File: config.mk
export PLATFORM = ihp-sg13g2
export DESIGN_NAME = fetch_prefetch_unit
export DESIGN_NICKNAME = d
export VERILOG_FILES = /design/src/rtl/fetch_pkg.sv /design/src/rtl/prefetch_fifo.sv /design/src/rtl/fetch_prefetch_unit.sv
export SDC_FILE = /design/constraint.sdc
export NUM_CORES = 1
export LEC_CHECK = 0
export ABC_AREA = 1
export BUFFER_PORTS_ARGS = -buffer_cell sg13g2_buf_2
export CORE_AREA = 20 20 249 343
export CTS_CLUSTER_DIAMETER = 200
export DETAILED_ROUTE_END_ITERATION = 10
export DIE_AREA = 0 0 269 363
export SYNTH_ARGS = -nofsm -noshare
export SYNTH_HDL_FRONTEND = slang
export SYNTH_SLANG_ARGS = --single-unit
File: constraint.sdc
create_clock -name clock -period 2.7 [get_ports clock]
set_input_delay 0.135 -clock clock [delete_from_list [all_inputs] [get_ports clock]]
set_output_delay 0.135 -clock clock [all_outputs]
set_load 0.02 [all_outputs]
File: src/rtl/fetch_pkg.sv
// Shared types, constants and helpers for the fetch prefetch unit.
package fetch_pkg;

  localparam int DEF_ADDR_W = 32;
  localparam int DEF_DATA_W = 32;
  localparam int PC_INC     = 4;

  typedef enum logic [1:0] {
    IDLE = 2'd0,
    WAIT = 2'd1,
    DROP = 2'd2
  } fetch_state_e;

  function automatic logic [31:0] sat_add32(input logic [31:0] a, input logic [31:0] b);
    logic [32:0] sum;
    sum = {1'b0, a} + {1'b0, b};
    return sum[32] ? 32'hFFFF_FFFF : sum[31:0];
  endfunction

endpackage

File: src/rtl/prefetch_fifo.sv
// Circular prefetch queue; the head entry is read straight from storage.
module prefetch_fifo #(
  parameter int DEPTH = 4,
  parameter int WIDTH = 64,
  localparam int PW = $clog2(DEPTH),
  localparam int CW = PW + 1
) (
  input  logic             clock,
  input  logic             reset,
  input  logic             push,
  input  logic             pop,
  input  logic             flush,
  input  logic [WIDTH-1:0] din,
  output logic [WIDTH-1:0] head,
  output logic [CW-1:0]    count,
  output logic             full,
  output logic             empty
);

  logic [WIDTH-1:0] mem [DEPTH];
  logic [PW-1:0]    rd_ptr;
  logic [PW-1:0]    wr_ptr;

  assign head  = mem[rd_ptr];
  assign full  = (count == CW'(DEPTH));
  assign empty = (count == {CW{1'b0}});

  // Storage, pointers and occupancy; a flush realigns the read side onto the write side.
  always_ff @(posedge clock) begin
    if (reset) begin
      for (int i = 0; i < DEPTH; i++) mem[i] <= {WIDTH{1'b0}};
      rd_ptr <= {PW{1'b0}};
      wr_ptr <= {PW{1'b0}};
      count  <= {CW{1'b0}};
    end else if (flush) begin
      rd_ptr <= wr_ptr;
      count  <= {CW{1'b0}};
    end else begin
      if (push) begin
        mem[wr_ptr] <= din;
        wr_ptr      <= wr_ptr + PW'(1);
      end
      if (pop) rd_ptr <= rd_ptr + PW'(1);
      count <= count + CW'(push) - CW'(pop);
    end
  end

endmodule

File: src/rtl/fetch_prefetch_unit.sv
// PC/fetch FSM feeding a prefetch queue; FETCH_PREFETCH_PERF_EN adds perf counters.
module fetch_prefetch_unit
  import fetch_pkg::*;
#(
  parameter int                ADDR_W   = DEF_ADDR_W,
  parameter int                DATA_W   = DEF_DATA_W,
  parameter int                DEPTH    = 4,
  parameter logic [ADDR_W-1:0] RESET_PC = {ADDR_W{1'b0}}
) (
  input  logic              clock,
  input  logic              reset,
  output logic              imem_req,
  output logic [ADDR_W-1:0] imem_addr,
  input  logic              imem_ack,
  input  logic [DATA_W-1:0] imem_data,
  input  logic              redirect_valid,
  input  logic [ADDR_W-1:0] redirect_pc,
  output logic              out_valid,
  output logic [ADDR_W-1:0] out_pc,
  output logic [DATA_W-1:0] out_inst,
  input  logic              out_ready
`ifdef FETCH_PREFETCH_PERF_EN
  ,
  output logic [31:0]       perf_stall_cnt,
  output logic [31:0]       perf_flush_cnt,
  output logic [31:0]       perf_empty_cnt
`endif
);

  localparam int CW = $clog2(DEPTH) + 1;
  localparam logic [CW-1:0] FULL_CNT = CW'(DEPTH);

  fetch_state_e       state;
  fetch_state_e       state_next;
  logic [ADDR_W-1:0]  fpc;
  logic [ADDR_W-1:0]  fpc_next;
  logic               push;
  logic               pop;
  logic               flush;
  logic [CW-1:0]      count;
  logic [CW-1:0]      cnt_after_ack;
  logic               full;
  logic               empty;
  logic [ADDR_W+DATA_W-1:0] head;

  assign pop       = out_valid & out_ready;
  assign out_valid = ~empty;
  assign {out_pc, out_inst} = head;

  prefetch_fifo #(
    .DEPTH (DEPTH),
    .WIDTH (ADDR_W + DATA_W)
  ) u_fifo (
    .clock (clock),
    .reset (reset),
    .push  (push),
    .pop   (pop),
    .flush (flush),
    .din   ({fpc, imem_data}),
    .head  (head),
    .count (count),
    .full  (full),
    .empty (empty)
  );

  // Next-state, next-PC and queue control.
  always_comb begin
    state_next    = state;
    fpc_next      = fpc;
    push          = 1'b0;
    flush         = 1'b0;
    cnt_after_ack = count + CW'(1) - CW'(pop);
    case (state)
      IDLE: begin
        if (redirect_valid) begin
          fpc_next   = redirect_pc;
          flush      = 1'b1;
          state_next = WAIT;
        end else if (!full || pop) begin
          state_next = WAIT;
        end else begin
          state_next = IDLE;
        end
      end
      WAIT: begin
        if (redirect_valid) begin
          // A response arriving with the redirect is stale but closes the request.
          fpc_next   = redirect_pc;
          flush      = 1'b1;
          state_next = imem_ack ? WAIT : DROP;
        end else if (imem_ack) begin
          push       = 1'b1;
          fpc_next   = fpc + ADDR_W'(PC_INC);
          state_next = (cnt_after_ack < FULL_CNT) ? WAIT : IDLE;
        end else begin
          state_next = WAIT;
        end
      end
      DROP: begin
        if (redirect_valid) begin
          fpc_next   = redirect_pc;
          flush      = 1'b1;
          state_next = imem_ack ? WAIT : DROP;
        end else if (imem_ack) begin
          state_next = WAIT;
        end else begin
          state_next = DROP;
        end
      end
      default: state_next = IDLE;
    endcase
  end

  // State, fetch PC and the registered memory request; DROP freezes the stale address.
  always_ff @(posedge clock) begin
    if (reset) begin
      state     <= IDLE;
      fpc       <= RESET_PC;
      imem_req  <= 1'b0;
      imem_addr <= RESET_PC;
    end else begin
      state     <= state_next;
      fpc       <= fpc_next;
      imem_req  <= (state_next != IDLE);
      imem_addr <= (state_next == DROP) ? imem_addr : fpc_next;
    end
  end

`ifdef FETCH_PREFETCH_PERF_EN
  logic [CW-1:0] flush_lost;
  logic          ack_drop;

  // Entries thrown away by a flush (the head popped that cycle is not lost) and dropped acks.
  always_comb begin
    flush_lost = {CW{1'b0}};
    ack_drop   = 1'b0;
    if (redirect_valid) flush_lost = count - CW'(pop);
    else                flush_lost = {CW{1'b0}};
    if (imem_ack && (state == DROP || (state == WAIT && redirect_valid))) ack_drop = 1'b1;
    else                                                                 ack_drop = 1'b0;
  end

  // Saturating performance counters.
  always_ff @(posedge clock) begin
    if (reset) begin
      perf_stall_cnt <= 32'd0;
      perf_flush_cnt <= 32'd0;
      perf_empty_cnt <= 32'd0;
    end else begin
      perf_stall_cnt <= sat_add32(perf_stall_cnt, {31'd0, out_valid & ~out_ready});
      perf_flush_cnt <= sat_add32(perf_flush_cnt, 32'(flush_lost) + 32'(ack_drop));
      perf_empty_cnt <= sat_add32(perf_empty_cnt, {31'd0, ~out_valid});
    end
  end
`endif

endmodule

==> results of run 1 <==
## where the power goes
group / switching, mW / total, mW / internal (mW)
sequential: 0.0489 / 6.85 / 6.80
clock: 1.52 / 4.59 / 3.07
combinational: 0.498 / 0.705 / 0.206
## worst register-to-register path: stages (launching register included)
cell and delay, ns:
dfrbpq_1 0.22, inv_2 0.04, nor2_1 0.16, nand2_2 0.14, nor2_2 0.14, nand3_1 0.33, nand2_1 0.13, inv_2 0.08
buf_1 0.22, buf_1 0.20, nand2_1 0.07, o21ai_1 0.05
## metrics by stage
step / instances / hold slack, ns / cell area, um2 / worst slack, ns / util [%]
after global routing: 2478 / 0.0569 / 35800 / 0.445 / 49.3
after floorplan: 2206 / 0.268 / 31400 / 1.36 / -
after global placement: 2420 / 0.277 / 33200 / 0.846 / 45.8
final: 2478 / 0.0965 / 35800 / 0.675 / 49.3
after detailed placement: 2420 / 0.279 / 33200 / 0.779 / 45.8
after CTS: 2478 / 0.0531 / 35800 / 0.628 / 49.3
## sequential cells by signal, summed over array words and instances (netlist names), named ones only
name and count:
u_fifo.wr_ptr 2, u_fifo.rd_ptr 2, imem_req 1, u_fifo.mem 256, fpc 32, u_fifo.count 3
state 2, imem_addr 32
## worst min-delay path by stage
stage	startpoint	to	slack [ns]	cells after the start
detailed placement	imem_addr[12]	imem_addr[12]	0.28	2
finish	imem_data[13]	u_fifo.mem[2][13]	0.1	3
global route	imem_data[13]	u_fifo.mem[1][13]	0.06	3
floorplan	u_fifo.mem[2][0]	u_fifo.mem[2][0]	0.27	2
global placement	imem_addr[15]	imem_addr[15]	0.28	2
CTS	redirect_pc[5]	fpc[5]	0.05	3
## cell usage in the layout, fill, tap and decap left out, drive strengths merged
master    n
nand2   439
buf     404
dfrbpq  332
tiehi   332
o21ai   244
a21oi   204
inv     162
nor2     98
a22oi    92
nor3     59
a21o     47
nand3    24
nand2b   11
and2      9
nand4     8
nor2b     4
nand3b    2
xnor2     2
nor4      2
a221oi    2
and3      1
## cell families after synthesis
group,Yosys count
compound gates,589
simple gates,657
other cells,1
buf+inv,294
flops,332
xor+xnor,2
## cell type report
class,count,area (um2),area share [%]
inverter,161,884,2.47
tie,332,2410,6.73
clock inverter,1,10.9,0.0304
timing repair buffer,347,2830,7.90
clock buffer,57,2590,7.22
sequential,332,16300,45.4
multi-input combinational,1248,10800,30.2
## layer usage
layer	global-route usage, %	vias to the layer above
Metal4	0.188	0
Metal2	21.6	6382
Metal5	0	-
Metal3	13.5	311
Metal1	-	7379
==> results.sh, run 1 <==
export IMPL_status="finished clean"
export IMPL_drt_iter0_markers=697
export IMPL_drt_wl_total_um=64600
export IMPL_path_cells="inv_1 -> buf_1 -> buf_1 -> buf_1 -> buf_1 -> nand2_1 -> a22oi_1 -> buf_2"
export IMPL_synth_seq_cells=332
export IMPL_synth_main_ff_cell="dfrbpq_1"
export IMPL_synth_area_leaders="dfrbpq_1 56%, nand2_1 11%, o21ai_1 7.6%, a21oi_1 6.3%, a22oi_1 3.4%"
export IMPL_wl_metal4_um=2080
export IMPL_slew_violations=0
export IMPL_final_period_utilization_pct=75.0
export IMPL_initial_core_util_pct=40.0
export IMPL_final_nets=2542
export IMPL_n_antenna_cell=0
export IMPL_finalSetupViolations=0
export IMPL_power_mw=12.2
export IMPL_viasPerCell=5.68
export IMPL_grt_usage_pct=8.59
export IMPL_synth_area_um2=29000
export IMPL_worst_path_most_repeated_cell="buf_1"
export IMPL_cp_depth=8
export IMPL_syn_instance_count=1875
export IMPL_drv_cap=0
export IMPL_crit_required_ns=2.57
export IMPL_crit_end="out_pc[3]"
export IMPL_crit_type="register to output port"
export IMPL_cts_setup_buffers=0
export IMPL_worst_slew_pin_slew_ns=0.361
export IMPL_drv_fanout=0
export IMPL_post_drt_wl_per_cell_um=26.1
export IMPL_die_w_um=269
export IMPL_grt_pass1_vias=14300
export IMPL_p_per_area_nw_per_um2=339
export IMPL_coreArea_um2=72500
export IMPL_finalClockSkew_ns=0.00436
export IMPL_r2r_slack_ns=0.80
export IMPL_die_y_um=363
export IMPL_critPathArrivalTime_ns=1.89
export IMPL_ir_drop_uv=11100
export IMPL_wl_metal3_um=28600
export IMPL_ctsResizeCount=0
export IMPL_dieArea_um2=97600
export IMPL_synth_avg_cell_area_um2=15.5
export IMPL_finalHoldViolCount=0
export IMPL_synthToLayoutAreaGrowth_pct=23.4
export IMPL_synth_most_common_cell="nand2_1"
export IMPL_yosysTopAreaCellShare_pct=56.1
export IMPL_antenna_found_initial=0
export IMPL_rsz0062_at_grt="no"
export IMPL_synth_top_cells_by_count="429 x nand2_1, 332 x dfrbpq_1, 244 x o21ai_1"
export IMPL_ant_nets=0
export IMPL_clock_path_buffers=3
export IMPL_slew_headroom_pct=85.6
export IMPL_grt_pass1_wl_um=99400
export IMPL_worst_r2r_endpoint="u_fifo.mem[0][29]"
export IMPL_yosys_area_top_type="dfrbpq_1"
export IMPL_hp_class="input port to register"
export IMPL_layout_drive_gt1_share_pct=10.2
export IMPL_synth_area_mux_share_pct=0
export IMPL_critPathTopFamily="buffers and inverters"
export IMPL_first_pass_iters=5
export IMPL_cp_slowest_cell="dfrbpq_1"
export IMPL_synth_compound_area_share_pct=19.6
export IMPL_place_hpwl_um=50800
export IMPL_synth_distinct_cells=29
export IMPL_max_stage_delay_ns=0.27
export IMPL_htreeDepth=3
export IMPL_cts_tree="done"
export IMPL_path_buf_inv=6
export IMPL_fmax_mhz=494
export IMPL_synth_simple_gate_area_share_pct=17.5
export IMPL_nFillCells=4291
export IMPL_io_pins=167
export IMPL_clock_root_buffer="buf_16"
export IMPL_grt_max_degree=9
export IMPL_period_minus_slack_ns=2.02
export IMPL_fin_setup_tns_ns=0
export IMPL_ys_seq_area_share_pct=56.1
export IMPL_cts_buffers=51
export IMPL_crit_path_start_kind="register"
export IMPL_p_leak_nw=2460
export IMPL_crit_path_end_kind="output port"
export IMPL_place_congestion=0.520
export IMPL_rr_startpoint="state[0]"
export IMPL_dr_max_layer_used="Metal4"
export IMPL_io_buffers=166
export IMPL_vias=14100
export IMPL_path_max_fanout=8
export IMPL_worst_r2r_cell_count=11
export IMPL_grt_overflow_total=0
export IMPL_yosysWarningCount=1
export IMPL_clock_sinks=332
export IMPL_taps=0
export IMPL_cts_hold_buf=0
export IMPL_post_route_drc_count=0
export IMPL_synth_comb_area_leader="compound AO/OA/AOI/OAI gates"
export IMPL_rows=84
export IMPL_wl_metal2_um=33900
export IMPL_synthXorXnorAreaFrac_pct=0.100
export IMPL_clk_pin_slew_worst_paths_ns=0.02
export IMPL_insertion_delay_ns=0.28
Power figures use the tool's default switching activity.
==> run 2, diff against run 1 <==
- clock period: 2.7 -> 1.7 ns (I/O delays scaled with it)
==> run 2 against run 1 <==
  * Register-to-register slack worse by 0.72 ns
  * Sequential power grew 59%
  * Clock-buffer cell count unchanged
  * Largest cell class unchanged
  * Final cell count is 2.0% higher
  * Die area did not move
  * Via count up 1.8%
  * Wire length increased by 0.29%
  * Core utilization increased by 0.81 points
  * Setup slack lost 0.60 ns
  * Total power is 59% higher
==> results.sh, run 2 (synthesized netlist as in run 1, its figures left out) <==
export IMPL_first_pass_iters=4
export IMPL_regMostFlops="u_fifo.mem"
export IMPL_place_area_um2=33700
export IMPL_worst_slew_pin_slew_ns=0.331
export IMPL_ant_nets=0
export IMPL_crit_type="register to register"
export IMPL_fin_area_um2=36400
export IMPL_path_cells="nand2_2 -> nor2_2 -> nand2_2 -> nor2_2 -> buf_1 -> nand4_1 -> buf_2 -> nor3_2 -> buf_8 -> nand3_1 -> nand2_1 -> nand3_1 -> nand2_2 -> nand2_2 -> a21oi_2"
export IMPL_layout_drive_gt1_share_pct=12.0
export IMPL_critPathTopFamily="simple AND/OR/NAND/NOR gates"
export IMPL_period_minus_slack_ns=1.62
export IMPL_critPathLaunch="fpc[5]"
export IMPL_grt_usage_pct=8.56
export IMPL_die_y_um=363
export IMPL_cts_hold_buf=0
export IMPL_antenna_found_initial=0
export IMPL_hp_class="input port to register"
export IMPL_detailedPlace_worstSlack_ns=0.00645
export IMPL_clock_sinks=332
export IMPL_largest_reg_flops=256
export IMPL_layout_commonest_cell="nand2_1"
export IMPL_cts_tree="done"
export IMPL_status="finished clean"
export IMPL_n_antenna_cell=0
export IMPL_p_leak_nw=2430
export IMPL_vias=14300
export IMPL_grt_util_metal3_pct=13.7
export IMPL_final_nets=2591
export IMPL_whs_ns=0.0495
export IMPL_critPathArrivalTime_ns=1.77
export IMPL_busiest_layer="Metal2"
export IMPL_taps=0
export IMPL_cts_buffers=51
export IMPL_crit_end="imem_addr[30]"
export IMPL_path_buf_inv=3
export IMPL_drv_cap=0
export IMPL_drt_iter0_markers=631
export IMPL_crit_path_end_kind="register"
export IMPL_path_max_fanout=8
export IMPL_viasPerCell=5.67
export IMPL_finalSetupViolations=0
export IMPL_io_buffers=166
export IMPL_fmax_mhz=616
export IMPL_grt_pass1_wl_um=99400
export IMPL_die_w_um=269
export IMPL_worst_path_most_repeated_cell="nand2_2"
export IMPL_rsz0062_at_grt="yes"
export IMPL_cp_slowest_cell="dfrbpq_2"
export IMPL_fin_setup_tns_ns=0
export IMPL_use_metal2_pct=21.3
export IMPL_cp_depth=15
export IMPL_crit_path_start_kind="register"
export IMPL_place_hpwl_um=51100
export IMPL_drt_wl_total_um=64800
export IMPL_ir_drop_uv=11700
export IMPL_io_pins=167
export IMPL_post_drt_wl_per_cell_um=25.6
export IMPL_grt_pass1_vias=14400
export IMPL_clock_path_buffers=3
export IMPL_slew_violations=0
export IMPL_grt_max_degree=9
export IMPL_post_route_drc_count=0
export IMPL_p_per_area_nw_per_um2=531
export IMPL_clk_pin_slew_worst_paths_ns=0.03
export IMPL_drv_fanout=0
export IMPL_final_period_utilization_pct=95.5
export IMPL_mostFrequentLayoutCells="426 x nand2_1, 332 x tiehi, 328 x dfrbpq_1"
export IMPL_slew_headroom_pct=86.8
export IMPL_coreArea_um2=72500
export IMPL_initial_core_util_pct=40.0
export IMPL_r2r_slack_ns=0.08
export IMPL_crit_required_ns=1.85
export IMPL_place_congestion=0.524
export IMPL_worst_r2r_cell_count=15
export IMPL_final_core_util_pct=50.2
export IMPL_layout_setup_ws_ns=0.0757
export IMPL_clock_root_buffer="buf_16"
export IMPL_dieArea_um2=97600
export IMPL_max_stage_delay_ns=0.19
export IMPL_htreeDepth=3
export IMPL_synthToLayoutAreaGrowth_pct=25.4
export IMPL_worst_r2r_endpoint="imem_addr[30]"
export IMPL_finalHoldViolCount=0
export IMPL_insertion_delay_ns=0.27
export IMPL_rows=84
export IMPL_largestRegisters="u_fifo.mem x256, fpc x32, imem_addr x32"
export IMPL_grt_overflow_total=0
export IMPL_rr_startpoint="fpc[5]"
export IMPL_finalClockSkew_ns=0.00593
export IMPL_grt_metal4_usage_pct=0.0920
run 2: changes by cell type in the layout (fill, tap and decap cells not counted), moves of 3 or more:
cell / change
buf_1: +12
buf_2: +25
buf_4: +6
buf_8: +6
dfrbpq_1: -4
dfrbpq_2: +4
nand2_1: -3
nand2_2: +3
run 2: stage by stage:
stage | total power [mW] | std cells
finish | 19.3 | 2527
global placement | 12.1 | 2460
detailed placement | 12.1 | 2460
CTS | 19.4 | 2519
floorplan | 11.6 | 2206
global route | 19.8 | 2527
run 2: cell type report:
cell class              count  area, um2
tie cells                 332       2410
clock buffers              57       2590
multi-input cells        1248      10900
inverters                 161        887
flip-flops and latches    332      16300
clock inverters             1       10.9
fillers                  4275      36200
repair buffers            396       3370
run 2: worst min path at each step:
| stage | startpoint | end | slack, ns | cells after the start |
|---|---|---|---|---|
| CTS | redirect_pc[5] | fpc[5] | 0.01 | 3 |
| detailed placement | imem_addr[17] | imem_addr[17] | 0.28 | 2 |
| finish | redirect_pc[6] | fpc[6] | 0.05 | 3 |
| global route | imem_data[19] | u_fifo.mem[1][19] | 0.01 | 3 |
| global placement | u_fifo.mem[2][10] | u_fifo.mem[2][10] | 0.28 | 2 |
| floorplan | redirect_pc[0] | fpc[0] | 0.23 | 2 |
run 2: where the power goes:
| group | internal [mW] | switching (mW) |
|---|---|---|
| Sequential | 10.8 | 0.0773 |
| Combinational | 0.355 | 0.798 |
| Clock | 4.88 | 2.41 |
run 2: repair_timing:
action | 4_1_cts | 5_1_grt
setup endpoints to repair | 1 | 48
pin swaps | 1 | 7
resized for setup | 0 | 20
setup buffers | 1 | 8
run 2: worst min-delay path, delay by kind of cell:
kind / cells / cell delay (ns)
compound gates: 2 / 0.14
buf+inv: 1 / 0.06
run 2: per-layer routing:
metal / routed length (um) / vias up
Metal1: - / 7492
Metal2: 33800 / 6476
Metal3: 28900 / 351
Metal4: 1990 / 4
Metal5: 23 / -
